`src/rtl/pipe_stage_reg.sv`:
```
// rtl/pipe_stage_reg.sv - valid/ready pipeline register with flush; PIPE_STAGE_SKID_EN adds a skid entry
module pipe_stage_reg #(
    parameter int                DATA_W    = 64,
    parameter logic [DATA_W-1:0] RESET_VAL = '0,
    parameter logic [DATA_W-1:0] NOP_VAL   = '0
) (
    input  logic              clk,
    input  logic              rst,
    input  logic              in_valid,
    output logic              in_ready,
    input  logic [DATA_W-1:0] in_data,
    output logic              out_valid,
    input  logic              out_ready,
    output logic [DATA_W-1:0] out_data,
    input  logic              flush,
    output logic [1:0]        occupancy
);

    typedef enum logic [1:0] {
        EMPTY = 2'd0,
        FULL  = 2'd1,
        SKID  = 2'd2
    } state_t;

    state_t state;
    state_t state_next;
    logic   in_xfer;
    logic   out_xfer;

    assign in_xfer  = in_valid && in_ready;
    assign out_xfer = out_valid && out_ready;

    always_ff @(posedge clk) begin
        if (rst || flush) begin
            state <= EMPTY;
        end else begin
            state <= state_next;
        end
    end

    always_comb begin
        state_next = state;
        case (state)
            EMPTY: if (in_xfer) state_next = FULL;
            FULL: begin
                if (out_xfer && !in_xfer) begin
                    state_next = EMPTY;
`ifdef PIPE_STAGE_SKID_EN
                end else if (in_xfer && !out_xfer) begin
                    state_next = SKID;
`endif
                end
            end
            SKID:    if (out_xfer) state_next = FULL;
            default: state_next = EMPTY;
        endcase
    end

    always_comb begin
        out_valid = (state != EMPTY);
        occupancy = state;
`ifdef PIPE_STAGE_SKID_EN
        // Registered ready: depends only on the skid flop, never on out_ready.
        in_ready  = (state != SKID) && !rst;
`else
        in_ready  = !rst && ((state == EMPTY) || out_ready);
`endif
    end

`ifdef PIPE_STAGE_SKID_EN
    logic [DATA_W-1:0] skid_data;

    always_ff @(posedge clk) begin
        if (!rst && !flush && state == FULL && in_xfer && !out_xfer) begin
            skid_data <= in_data;
        end
    end
`endif

    always_ff @(posedge clk) begin
        if (rst) begin
            out_data <= RESET_VAL;
        end else if (flush) begin
            out_data <= NOP_VAL;
`ifdef PIPE_STAGE_SKID_EN
        end else if (state == SKID) begin
            if (out_xfer) out_data <= skid_data;
`endif
        end else if (in_xfer && (state == EMPTY || out_xfer)) begin
            out_data <= in_data;
        end
    end

endmodule

```
`config.mk`:
```
export PLATFORM = asap7
export DESIGN_NAME = pipe_stage_reg
export DESIGN_NICKNAME = d
export VERILOG_FILES = /design/src/rtl/pipe_stage_reg.sv
export SDC_FILE = /design/constraint.sdc
export NUM_CORES = 1
export LEC_CHECK = 0
export BUFFER_PORTS_ARGS = -buffer_cell BUFx4_ASAP7_75t_R
export CAP_MARGIN = 10
export CORE_UTILIZATION = 52
export CORNER = BC
export DETAILED_ROUTE_END_ITERATION = 8
export PLACE_DENSITY = 0.91
export SLEW_MARGIN = 10
export SYNTH_ARGS = -nofsm -noshare
export SYNTH_HDL_FRONTEND = slang
export SYNTH_SLANG_ARGS = --single-unit
```
`constraint.sdc`:
```
# times in ps, capacitances in fF
create_clock -name clk -period 240 [get_ports clk]
set_clock_uncertainty 20 [all_clocks]
set_input_delay 12 -clock clk [delete_from_list [all_inputs] [get_ports clk]]
set_output_delay 12 -clock clk [all_outputs]
set_load 10 [all_outputs]
```
-- Word-level counts from Yosys, hierarchy flattened
Index checks and enable logic that the tools add are counted.
- flip-flop bits (word level): 66
- input port bits: 69
- output and inout bits: 68
- eq/ne operators: 5
- multiplexer cells: 4
- reductions and logical operators: 14
- operators by type and width (kind ; number):
    $mux W2 ; 3
    $ne A2 B2 Y1 const B ; 3
    $pmux W2 S3 ; 1
    $logic_and A1 B1 Y1 ; 5
    $logic_or A1 B1 Y1 ; 3
    $reduce_and A3 Y1 ; 1
    $eq A2 B1 Y1 const B ; 1
    $eq A2 B2 Y1 const B ; 1
    $logic_not A1 Y1 ; 2
    $logic_not A2 Y1 ; 1
    $reduce_bool A2 Y1 ; 1
    $reduce_or A2 Y1 ; 1

-- Depth between registers and ports, before layout
Gate-level depths: netlist of run 1.
- depth in word-level cells: 8
- depth in mapped cells: 5
- mapped depth without buffers: 3

-- Worst setup path before layout of run 1
OpenSTA, ideal clock, no wires.
- kind: register -> register
- start: reg state[0], in the netlist occupancy[0]
- end: reg out_data[0]
- arrival time: 134.0 ps
- path slack: 70.6 ps
- stages on the path, launching flop included: 6
- buffers on the path: 2
- cells stage by stage: DFFHQNx1 NOR2x2 BUFx12f NOR3x2 BUFx6f OA211x2
- word-level cells in the longest chain between the ends: 5
- ends and longest elaborated chain (what ; line ; source):
    start, declared ; 25 ; state_t state;
    start signal, assigned ; 37 ; state <= state_next;
    $logic_not A2 Y1 ; 66, 89 ;
    $logic_or A1 B1 Y1 ; 66 ; in_ready = !rst && ((state == EMPTY) || out_ready);
    $logic_and A1 B1 Y1 ; 66 ;
    $logic_and A1 B1 Y1 ; 30 ; assign in_xfer = in_valid && in_ready;
    $logic_and A1 B1 Y1 * ; 89 ; end else if (in_xfer && (state == EMPTY || out_xfer)) begin
    end signal, assigned ; 90 ; out_data <= in_data;
    end, declared ; 14 ; output logic [DATA_W-1:0] out_data,
Mark *: on every way between the ends. The rest lies on a longest branch, timed or not.
A chain may end at the register's enable or synchronous reset.

-- Final worst setup path of run 1
- start: reg state[0], in the netlist occupancy[0]
- end: reg out_data[44]
Same word-level chain as after synthesis.

==> key figures, run 1 <==
Critical path
  • Data arrival time of the critical path: 234 ps
  • Longest individual stage delay on the worst path: 49 ps
  • Startpoint types: flip-flop
  • Kind of cell adding the most delay to the critical path: flip-flops
  • Type of the worst setup path: reg2reg
  • Most common cell on crit path: BUFx6f_ASAP7_75t_R
  • Library cell contributing the largest single delay on the critical path: DFFHQNx1_ASAP7_75t_R
  • Critical path data required time: 257 ps
  • CP endpoint kind: flip-flop
  • Highest net fanout along the worst path: 48
  • Worst Path Buf+Inv: 2
  • Ordered list of cells on the worst path: NOR2x2, BUFx6f, NOR3x2, BUFx6f, OA211x2

Logic synthesis
  • Share of synthesized flip-flops with an asynchronous set or reset: 0%
  • Syn Inst Count: 294
  • Proportion of netlist area held by the largest area contributor: 48.9%
  • Flop and latch count out of synthesis: 65
  • Leading area contributor after synthesis: DFFHQNx1_ASAP7_75t_R
  • Count of unique library cells instantiated by Yosys: 16
  • Top_reg_cell synth: DFFHQNx1_ASAP7_75t_R
  • Mapped Avg Cell Area: 0.132 um^2
  • Most instantiated cells after synthesis: DFFHQNx1_ASAP7_75t_R, INVx1_ASAP7_75t_R, OA211x2_ASAP7_75t_R, OR3x1_ASAP7_75t_R, BUFx2_ASAP7_75t_R
  • Sequential cell area fraction in the yosys report: 48.9%
  • Leading cell types by total area after synthesis: DFFHQNx1_ASAP7_75t_R, OA211x2_ASAP7_75t_R, OR3x1_ASAP7_75t_R
  • Synth warn: 1
  • Synthesized netlist net count: 363
  • Post-Syn Area: 38.8 um^2

Detailed routing
  • First-pass iteration count of the detailed router: 4
  • DR vias/cell: 6.56
  • Starting DRC count in detailed routing: 110
  • DRT M2 WL: 365 um
  • WL final: 1290 um
  • Drt wl/cell: 2.03 um
  • Count of antenna-violating nets left after detailed routing: 0
  • M3 routed wirelength: 670 um
  • Count of unresolved DRC violations after routing: 0
  • Number of vias in the routed layout: 4151
  • Detailed-routed wire length on M4: 178 um

Timing
  • Transition time at the pin with the least slew margin: 91.8 ps
  • Final count of pins violating max slew: 0
  • Setup violators final: 0
  • Sum of negative setup slack: 0 ps
  • Worst slack on hold paths: 1.92 ps
  • Count of final hold-check violations: 0
  • Final critical path time including I/O delays and setup: 218 ps
  • Crit share post-route: 90.7%
  • Slew HR: 71.3%
  • Fmax: 4600 MHz
  • RSZ-0062 raised after global routing: false

Run status
  • Outcome: finished, final reports clean

CTS
  • CTS sink cnt: 65
  • Clock tree from TritonCTS: done
  • CTS Root Buffer Type: BUFx2_ASAP7_75t_R
  • Worst-path clk slew: 23 ps
  • Largest buffer count on any clock path: 2
  • Clk Latency, worst-skew pair: 45 ps
  • CTS H-Tree Depth: 3
  • Number of buffers created by CTS: 9

GRT
  • Residual overflow from global routing: 0
  • Largest net degree at the start of global routing: 49
  • First-pass GRT wire length: 1800 um
  • Number of global-route vias before repair: 3753
  • GRT Overall Usage: 12.6%

Floorplan
  • Die area: 113 um^2
  • Vertical die dimension: 10.6 um
  • Floorplan row count: 31
  • Core area: 71.9 um^2
  • Die X-Extent: 10.6 um
  • IO Pins: 137
  • Initial Util: 53.9%

Power
  • Leakage: 0.0453 uW
  • Power density relative to cell area: 15000 nW/um^2
  • VDD IR max: 5.57 mV
  • Final Power: 976 uW

Worst hold path
  • Path class of the lowest-slack min-delay path: in2reg

Placed design
  • Post-DP HPWL: 690 um
  • Routability congestion estimate from global placement: 0.531
  • Number of placed instances, taps included: 469
  • # port buffers: 135

Flow run
  • Max-cap violations: 0

Final layout
  • Non-filler instance count after layout: 633
  • Fin nets: 635
  • Diode count: 0
  • Proportion of layout cells with a drive suffix above 1: 66.5%
  • Area growth, synth to finish: 67.4%
## tightest hold or removal path: stages
cell	delay, ps
BUFx2_ASAP7_75t_R	10
BUFx4_ASAP7_75t_R	16
OR3x1_ASAP7_75t_R	10
OA211x2_ASAP7_75t_R	17
## metrics by stage
step	util, %	worst slack [ps]	instance area (um^2)
finish	90.3	22.4	64.9
global placement	72.7	36.2	52.3
floorplan	-	70.6	38.8
CTS	85.5	10.4	61.4
detailed placement	72.7	32.7	52.3
global route	90.3	20.7	64.9
## power by group
part	total, uW	internal [uW]	switching (uW)	leakage (uW)
Sequential	426	422	4.21	0.0107
Combinational	240	127	113	0.0333
Clock	311	164	147	0.00134
Total	976	712	264	0.0453
## cell type report
class,count,area (um^2)
Sequential cell,65,19.0
Timing Repair Buffer,290,25.5
Clock buffer,16,1.74
Inverter,66,2.90
Fill cell,230,6.98
Multi-Input combinational cell,133,13.9
Tie cell,1,0.0437
Tap cell,62,1.81
## path summary, 6_finish.rpt
path | to | startpoint | cells past startpoint | slack, ps
setup reg to reg | out_data[44] | occupancy[0] | 5 | 22
hold reg to reg | out_data[19] | out_data[19] | 2 | 32
hold / removal | out_data[44] | in_data[44] | 4 | 2
setup / recovery | out_data[44] | occupancy[0] | 5 | 22
## state kept, by name (all words and copies together), names as in the netlist
register and count:
out_data 64, occupancy 1
## timing repair
item,in CTS,in global routing
gates resized for setup,0,0
hold buffers,102,43
setup buffers,0,3
endpoints found under the setup margin,0,1
endpoints found under the hold margin,65,23
## layout by cell type, fill, tap and decap left out
cell,n
BUFx4f_ASAP7_75t_R,2
OR3x1_ASAP7_75t_R,58
BUFx3_ASAP7_75t_R,5
NOR2x2_ASAP7_75t_R,1
NOR2x1_ASAP7_75t_R,2
BUFx6f_ASAP7_75t_R,5
TIELOx1_ASAP7_75t_R,1
INVx1_ASAP7_75t_R,65
BUFx12_ASAP7_75t_R,3
OR3x4_ASAP7_75t_R,2
INVx2_ASAP7_75t_R,1
NOR3x2_ASAP7_75t_R,1
BUFx4_ASAP7_75t_R,135
BUFx2_ASAP7_75t_R,156
OR3x2_ASAP7_75t_R,4
DFFHQNx1_ASAP7_75t_R,65
OA211x2_ASAP7_75t_R,64
OA21x2_ASAP7_75t_R,1
## kinds of logic after synthesis
logic type      synth area share, %
other cells                   0.113
flops                          48.9
simple gates                   16.4
buf+inv                        15.1
compound gates                 19.5
## metal layers
| metal | share of wire, % | vias to the layer above | GRT usage [%] |
|---|---|---|---|
| M3 | 52 | 395 | 27.0 |
| M2 | 28 | 2148 | 23.7 |
| M1 | - | 1525 | - |
| M7 | 0 | - | 0 |
| M4 | 14 | 83 | 6.24 |
| M6 | 0 | 0 | 0 |
| M5 | 5.5 | 0 | 4.69 |
Note: power is estimated with default switching activity, not from simulation.
==> run 2, diff against run 1 <==
CORE_ASPECT_RATIO = 1.2   (was default)
==> key figures, run 2 (same netlist as run 1, synthesis figures left out) <==
CTS
  • Count of instances resized after the clock tree is built: 0 (unchanged)
  • CTS sink cnt: 65 (unchanged)
  • CTS H-Tree Depth: 3 (unchanged)
  • Largest buffer count on any clock path: 2 (unchanged)
  • Worst-path clk slew: 22 ps (was 23 ps)
  • Clock tree from TritonCTS: done (unchanged)
  • Number of buffers created by CTS: 9 (unchanged)
  • Clk Latency, worst-skew pair: 43 ps (was 45 ps)
  • CTS Root Buffer Type: BUFx2_ASAP7_75t_R (unchanged)

Detailed routing
  • WL final: 1230 um (was 1290 um)
  • Detailed-routed wire length on M4: 146 um (was 178 um)
  • M3 routed wirelength: 646 um (was 670 um)
  • Count of antenna-violating nets left after detailed routing: 0 (unchanged)
  • Starting DRC count in detailed routing: 75 (was 110)
  • DRT M2 WL: 356 um (was 365 um)
  • First-pass iteration count of the detailed router: 4 (unchanged)
  • DR vias/cell: 6.35 (was 6.56)
  • Drt wl/cell: 1.96 um (was 2.03 um)
  • Count of unresolved DRC violations after routing: 0 (unchanged)
  • Number of vias in the routed layout: 4001 (was 4151)

Critical path
  • Highest net fanout along the worst path: 27 (was 48)
  • Path depth of the worst reg2reg path: 5 (unchanged)
  • Startpoint of the most critical setup path: occupancy[0] (unchanged)
  • Worst Setup EP: in_ready (was out_data[44])
  • Startpoint types: flip-flop (unchanged)
  • CP endpoint kind: primary output (was flip-flop)
  • Data arrival time of the critical path: 181 ps (was 234 ps)
  • R2R Path Start: occupancy[0] (unchanged)
  • Type of the worst setup path: reg2out (was reg2reg)
  • Reg2reg setup slack: 43 ps (was 22 ps)
  • Critical path data required time: 208 ps (was 257 ps)
  • Crit Reg-Reg Endpoint: out_data[20] (was out_data[44])

Floorplan
  • Vertical die dimension: 11.5 um (was 10.6 um)
  • IO Pins: 137 (unchanged)
  • Initial Util: 53.9% (about the same)
  • Floorplan row count: 34 (was 31)
  • Die X-Extent: 9.88 um (was 10.6 um)
  • Die area: 113 um^2 (about the same)
  • Core area: 71.9 um^2 (about the same)

GRT
  • First-pass GRT wire length: 1750 um (was 1800 um)
  • Residual overflow from global routing: 0 (unchanged)
  • M3 capacity usage during global routing: 25.7% (was 27.0%)
  • M2 capacity usage during global routing: 22.1% (was 23.7%)
  • Largest net degree at the start of global routing: 66 (was 49)
  • GRT Overall Usage: 12.1% (was 12.6%)
  • Number of global-route vias before repair: 3754 (was 3753)
  • Routing layer with the top usage in global route: M3 (unchanged)
  • M4 routing resource usage after global routing: 5.19% (was 6.24%)

Timing
  • Fmax: 4690 MHz (was 4600 MHz)
  • Final critical path time including I/O delays and setup: 213 ps (was 218 ps)
  • Count of final hold-check violations: 0 (unchanged)
  • Sum of negative setup slack: 0 ps (unchanged)
  • Setup violators final: 0 (unchanged)
  • Worst Slack Setup Final: 26.8 ps (was 22.4 ps)
  • Transition time at the pin with the least slew margin: 95.5 ps (was 91.8 ps)
  • Crit share post-route: 88.9% (was 90.7%)
  • RSZ-0062 raised after global routing: false (unchanged)
  • Slew HR: 70.2% (was 71.3%)
  • Final count of pins violating max slew: 0 (unchanged)

Power
  • Power density relative to cell area: 15100 nW/um^2 (was 15000 nW/um^2)
  • Comb power frac: 24.3% (was 24.5%)
  • Internal power of the cells: 710 uW (was 712 uW)
  • Seq pwr share: 44.0% (was 43.6%)
  • VDD IR max: 4.11 mV (was 5.57 mV)
  • Proportion of total power due to net switching: 26.8% (was 27.0%)
  • Share of power burned in the clock network: 31.8% (about the same)
  • Net switching power: 259 uW (was 264 uW)
  • Leakage: 0.0443 uW (was 0.0453 uW)

Placed design
  • Cell area reported after detailed placement: 52.3 um^2 (unchanged)
  • Pre-CTS setup slack: 43.5 ps (was 32.7 ps)
  • Number of placed instances, taps included: 475 (was 469)
  • Routability congestion estimate from global placement: 0.538 (was 0.531)
  • # port buffers: 135 (unchanged)
  • Post-DP HPWL: 680 um (was 690 um)

Final layout
  • Most common cell after layout, fill and taps aside: BUFx2_ASAP7_75t_R (unchanged)
  • Area growth, synth to finish: 65.4% (was 67.4%)
  • Proportion of layout cells with a drive suffix above 1: 66.0% (was 66.5%)
  • Commonest cells after routing, fill and taps aside: BUFx2_ASAP7_75t_R, BUFx4_ASAP7_75t_R, INVx1_ASAP7_75t_R, DFFHQNx1_ASAP7_75t_R, OA211x2_ASAP7_75t_R (unchanged)
  • Number of flip-flops under the largest register name: 64 (unchanged)
  • Register name with the most flops: out_data (unchanged)
  • Diode count: 0 (unchanged)
  • Post-Layout Inst Area: 64.1 um^2 (was 64.9 um^2)
  • Fin nets: 626 (was 635)
  • Non-filler instance count after layout: 630 (was 633)

Worst hold path
  • Path class of the lowest-slack min-delay path: in2reg (unchanged)
  • Cell depth of the worst hold path: 4 (unchanged)

Flow run
  • Max-cap violations: 0 (unchanged)

Run status
  • Outcome: finished, final reports clean (unchanged)
-- run 2: power by group through the flow --
stage / sequential (uW) / clock, uW / combinational [uW]
detailed placement: 442 / 0 / 182
floorplan: 442 / 0 / 121
finish: 426 / 308 / 235
global route: 426 / 318 / 241
CTS: 426 / 304 / 218
global placement: 442 / 0 / 181
-- run 2: repair_timing --
action / in CTS / in global routing
hold endpoints to repair: 65 / 19
endpoints found under the setup margin: 0 / 0
setup buffers: 0 / 0
hold buffers: 102 / 37
-- run 2: critical path, cell delays in order, from the launching register on --
cell                  delay [ps]
DFFHQNx1_ASAP7_75t_R          48
NOR2x2_ASAP7_75t_R            16
BUFx3_ASAP7_75t_R             30
NOR2x1_ASAP7_75t_R            12
BUFx4_ASAP7_75t_R             27
-- run 2: through the flow --
stage | total power, uW | util [%] | hold WS [ps]
after CTS | 947 | 85.5 | -12.1
after global placement | 623 | 72.7 | 15.7
after detailed placement | 625 | 72.7 | 16.1
after floorplan | 563 | - | -2.42
final | 969 | 89.2 | 0.945
after global routing | 985 | 89.2 | 1.03
-- run 2: area by class of cell --
cell class	instances	area (um^2)
tap	68	1.98
tie	1	0.0437
fill	243	7.76
inverter	66	2.90
multi-input combinational	133	13.9
timing repair buffer	281	24.6
sequential	65	19.0
clock buffer	16	1.74
-- run 2: how the worst min path moves through the flow --
stage | start | to | slack, ps
after floorplan | in_valid | occupancy[0] | -2
after global placement | in_valid | occupancy[0] | 16
after detailed placement | in_valid | occupancy[0] | 16
after CTS | in_data[25] | out_data[25] | -12
after global routing | in_data[48] | out_data[48] | 1
final | in_data[48] | out_data[48] | 0.9
-- run 2: per-layer routing --
| metal | share of wire [%] | vias to the layer above |
|---|---|---|
| M1 | - | 1507 |
| M2 | 29 | 2021 |
| M3 | 52 | 383 |
| M4 | 12 | 90 |
| M5 | 6.7 | 0 |
| M6 | 0 | 0 |
| M7 | 0 | - |
==> run 3, diff against run 2 <==
HOLD_SLACK_MARGIN = 6.0   (was default)
MAX_ROUTING_LAYER = M5   (was default)
SLEW_MARGIN = default   (was 10)
==> key figures, run 3 (same netlist as run 1, synthesis figures left out) <==
Floorplan
  • IO Pins: 137 (unchanged)
  • Core area: 71.9 um^2 (unchanged)
  • Floorplan row count: 34 (unchanged)
  • Initial Util: 53.9% (unchanged)
  • Die X-Extent: 9.88 um (unchanged)
  • Vertical die dimension: 11.5 um (unchanged)
  • Die area: 113 um^2 (unchanged)

Final layout
  • Proportion of layout cells with a drive suffix above 1: 66.4% (was 66.0%)
  • Area growth, synth to finish: 65.4% (about the same)
  • Post-Layout Inst Area: 64.1 um^2 (about the same)
  • Diode count: 0 (unchanged)
  • Utilization after layout: 89.2% (about the same)
  • Total area of multi-input combinational cells: 13.9 um^2 (unchanged)
  • Register name with the most flops: out_data (unchanged)
  • Fin nets: 634 (was 626)
  • Storage element area: 19.0 um^2 (unchanged)
  • Most common cell after layout, fill and taps aside: BUFx2_ASAP7_75t_R (unchanged)
  • Number of flip-flops under the largest register name: 64 (unchanged)
  • Final-layout fill cell count: 268 (was 243)
  • Commonest cells after routing, fill and taps aside: BUFx2_ASAP7_75t_R, BUFx4_ASAP7_75t_R, INVx1_ASAP7_75t_R, DFFHQNx1_ASAP7_75t_R, OA211x2_ASAP7_75t_R (unchanged)

CTS
  • Number of buffers created by CTS: 9 (unchanged)
  • CTS H-Tree Depth: 3 (unchanged)
  • Clock tree from TritonCTS: done (unchanged)
  • CTS Root Buffer Type: BUFx2_ASAP7_75t_R (unchanged)
  • Count of instances resized after the clock tree is built: 0 (unchanged)
  • Count of buffers added by post-CTS timing repair for setup: 0 (unchanged)
  • Worst-path clk slew: 23 ps (was 22 ps)
  • Number of buffers inserted for hold repair after clock tree synthesis: 102 (unchanged)
  • Clk Latency, worst-skew pair: 43 ps (about the same)
  • Largest buffer count on any clock path: 2 (unchanged)
  • CTS sink cnt: 65 (unchanged)

Power
  • Final Power: 888 uW (was 969 uW)
  • Power density relative to cell area: 13900 nW/um^2 (was 15100 nW/um^2)
  • Leakage: 0.0441 uW (was 0.0443 uW)
  • VDD IR max: 4.15 mV (was 4.11 mV)

Placed design
  • # port buffers: 135 (unchanged)
  • Pre-CTS setup slack: 42.7 ps (was 43.5 ps)
  • Cell area reported after detailed placement: 52.3 um^2 (unchanged)
  • Post-DP HPWL: 679 um (was 680 um)
  • Routability congestion estimate from global placement: 0.555 (was 0.538)

GRT
  • Residual overflow from global routing: 0 (unchanged)
  • Number of global-route vias before repair: 3637 (was 3754)
  • Largest net degree at the start of global routing: 66 (unchanged)
  • First-pass GRT wire length: 1680 um (was 1750 um)
  • GRT Overall Usage: 15.1% (was 12.1%)

Run status
  • Outcome: finished, final reports clean (unchanged)

Timing
  • Final count of pins violating max slew: 0 (unchanged)
  • Transition time at the pin with the least slew margin: 97.7 ps (was 95.5 ps)
  • Final critical path time including I/O delays and setup: 216 ps (was 213 ps)
  • Worst Slack Setup Final: 24.4 ps (was 26.8 ps)
  • Fmax: 4640 MHz (was 4690 MHz)
  • Count of final hold-check violations: 0 (unchanged)
  • Setup violators final: 0 (unchanged)
  • RSZ-0062 raised after global routing: false (unchanged)
  • Sum of negative setup slack: 0 ps (unchanged)
  • Crit share post-route: 89.9% (was 88.9%)
  • Slew HR: 69.5% (was 70.2%)

Detailed routing
  • Count of antenna-violating nets left after detailed routing: 0 (unchanged)
  • DR vias/cell: 6.33 (was 6.35)
  • Drt wl/cell: 1.92 um (was 1.96 um)
  • Starting DRC count in detailed routing: 102 (was 75)
  • Count of unresolved DRC violations after routing: 0 (unchanged)
  • Number of vias in the routed layout: 4031 (was 4001)
  • First-pass iteration count of the detailed router: 4 (unchanged)
  • WL final: 1220 um (was 1230 um)

Flow run
  • Max-cap violations: 0 (unchanged)

Critical path
  • Library cell contributing the largest single delay on the critical path: DFFHQNx1_ASAP7_75t_R (unchanged)
  • Longest individual stage delay on the worst path: 48 ps (about the same)
  • Ordered list of cells on the worst path: NOR2x2, BUFx3, NOR2x1, BUFx4 (unchanged)
  • Kind of cell adding the most delay to the critical path: buffers and inverters (unchanged)
  • CP endpoint kind: primary output (unchanged)
  • Highest net fanout along the worst path: 27 (unchanged)
  • Type of the worst setup path: reg2out (unchanged)
  • Worst Path Buf+Inv: 2 (unchanged)
  • Startpoint types: flip-flop (unchanged)
  • Critical path data required time: 208 ps (about the same)
  • Data arrival time of the critical path: 184 ps (was 181 ps)

Worst hold path
  • Path class of the lowest-slack min-delay path: in2reg (unchanged)
run 3: power by group:
group	switching, uW	internal, uW
sequential	4.10	422
clock	139	85.9
combinational	111	126
run 3: metal layers:
layer  share of wire (%)  global-route usage (%)  routed length, um  vias to the layer above
M1                     -                       -                  -                     1522
M2                    31                    22.2                383                     2074
M3                    53                    24.5                641                      357
M4                    11                    4.55                133                       78
M5                   5.0                    5.29                 61                        0
M6                     0                       -                  0                        0
M7                     0                       -                  0                        -
run 3: final timing paths:
check	start	endpoint	cells past startpoint	slack (ps)
worst max-delay path	occupancy[0]	in_ready	4	24
worst min-delay path	in_data[42]	out_data[42]	5	10
worst max register to register	occupancy[0]	out_data[62]	5	37
worst min register to register	out_data[33]	out_data[33]	2	32
run 3: per-stage QoR:
step                      instances  hold WS (ps)
after detailed placement        475          16.4
after global routing            637          7.99
final                           637          10.2
after global placement          475          15.7
after CTS                       592         -11.4
after floorplan                 294         -2.42
run 3: area by class of cell:
| class | instances | share of cell area (%) |
|---|---|---|
| timing repair buffer | 289 | 39.3 |
| sequential | 65 | 29.6 |
| multi-input combinational | 133 | 21.7 |
| inverter | 66 | 4.53 |
| tap | 68 | 3.09 |
| clock buffer | 15 | 1.77 |
| tie | 1 | 0.0682 |
run 3: worst reg2reg max path, stage by stage (launching register included):
cell and delay [ps]:
DFFHQNx1_ASAP7_75t_R 48, NOR2x2_ASAP7_75t_R 17, BUFx3_ASAP7_75t_R 37, OR3x2_ASAP7_75t_R 39, OA211x2_ASAP7_75t_R 27, BUFx2_ASAP7_75t_R 15
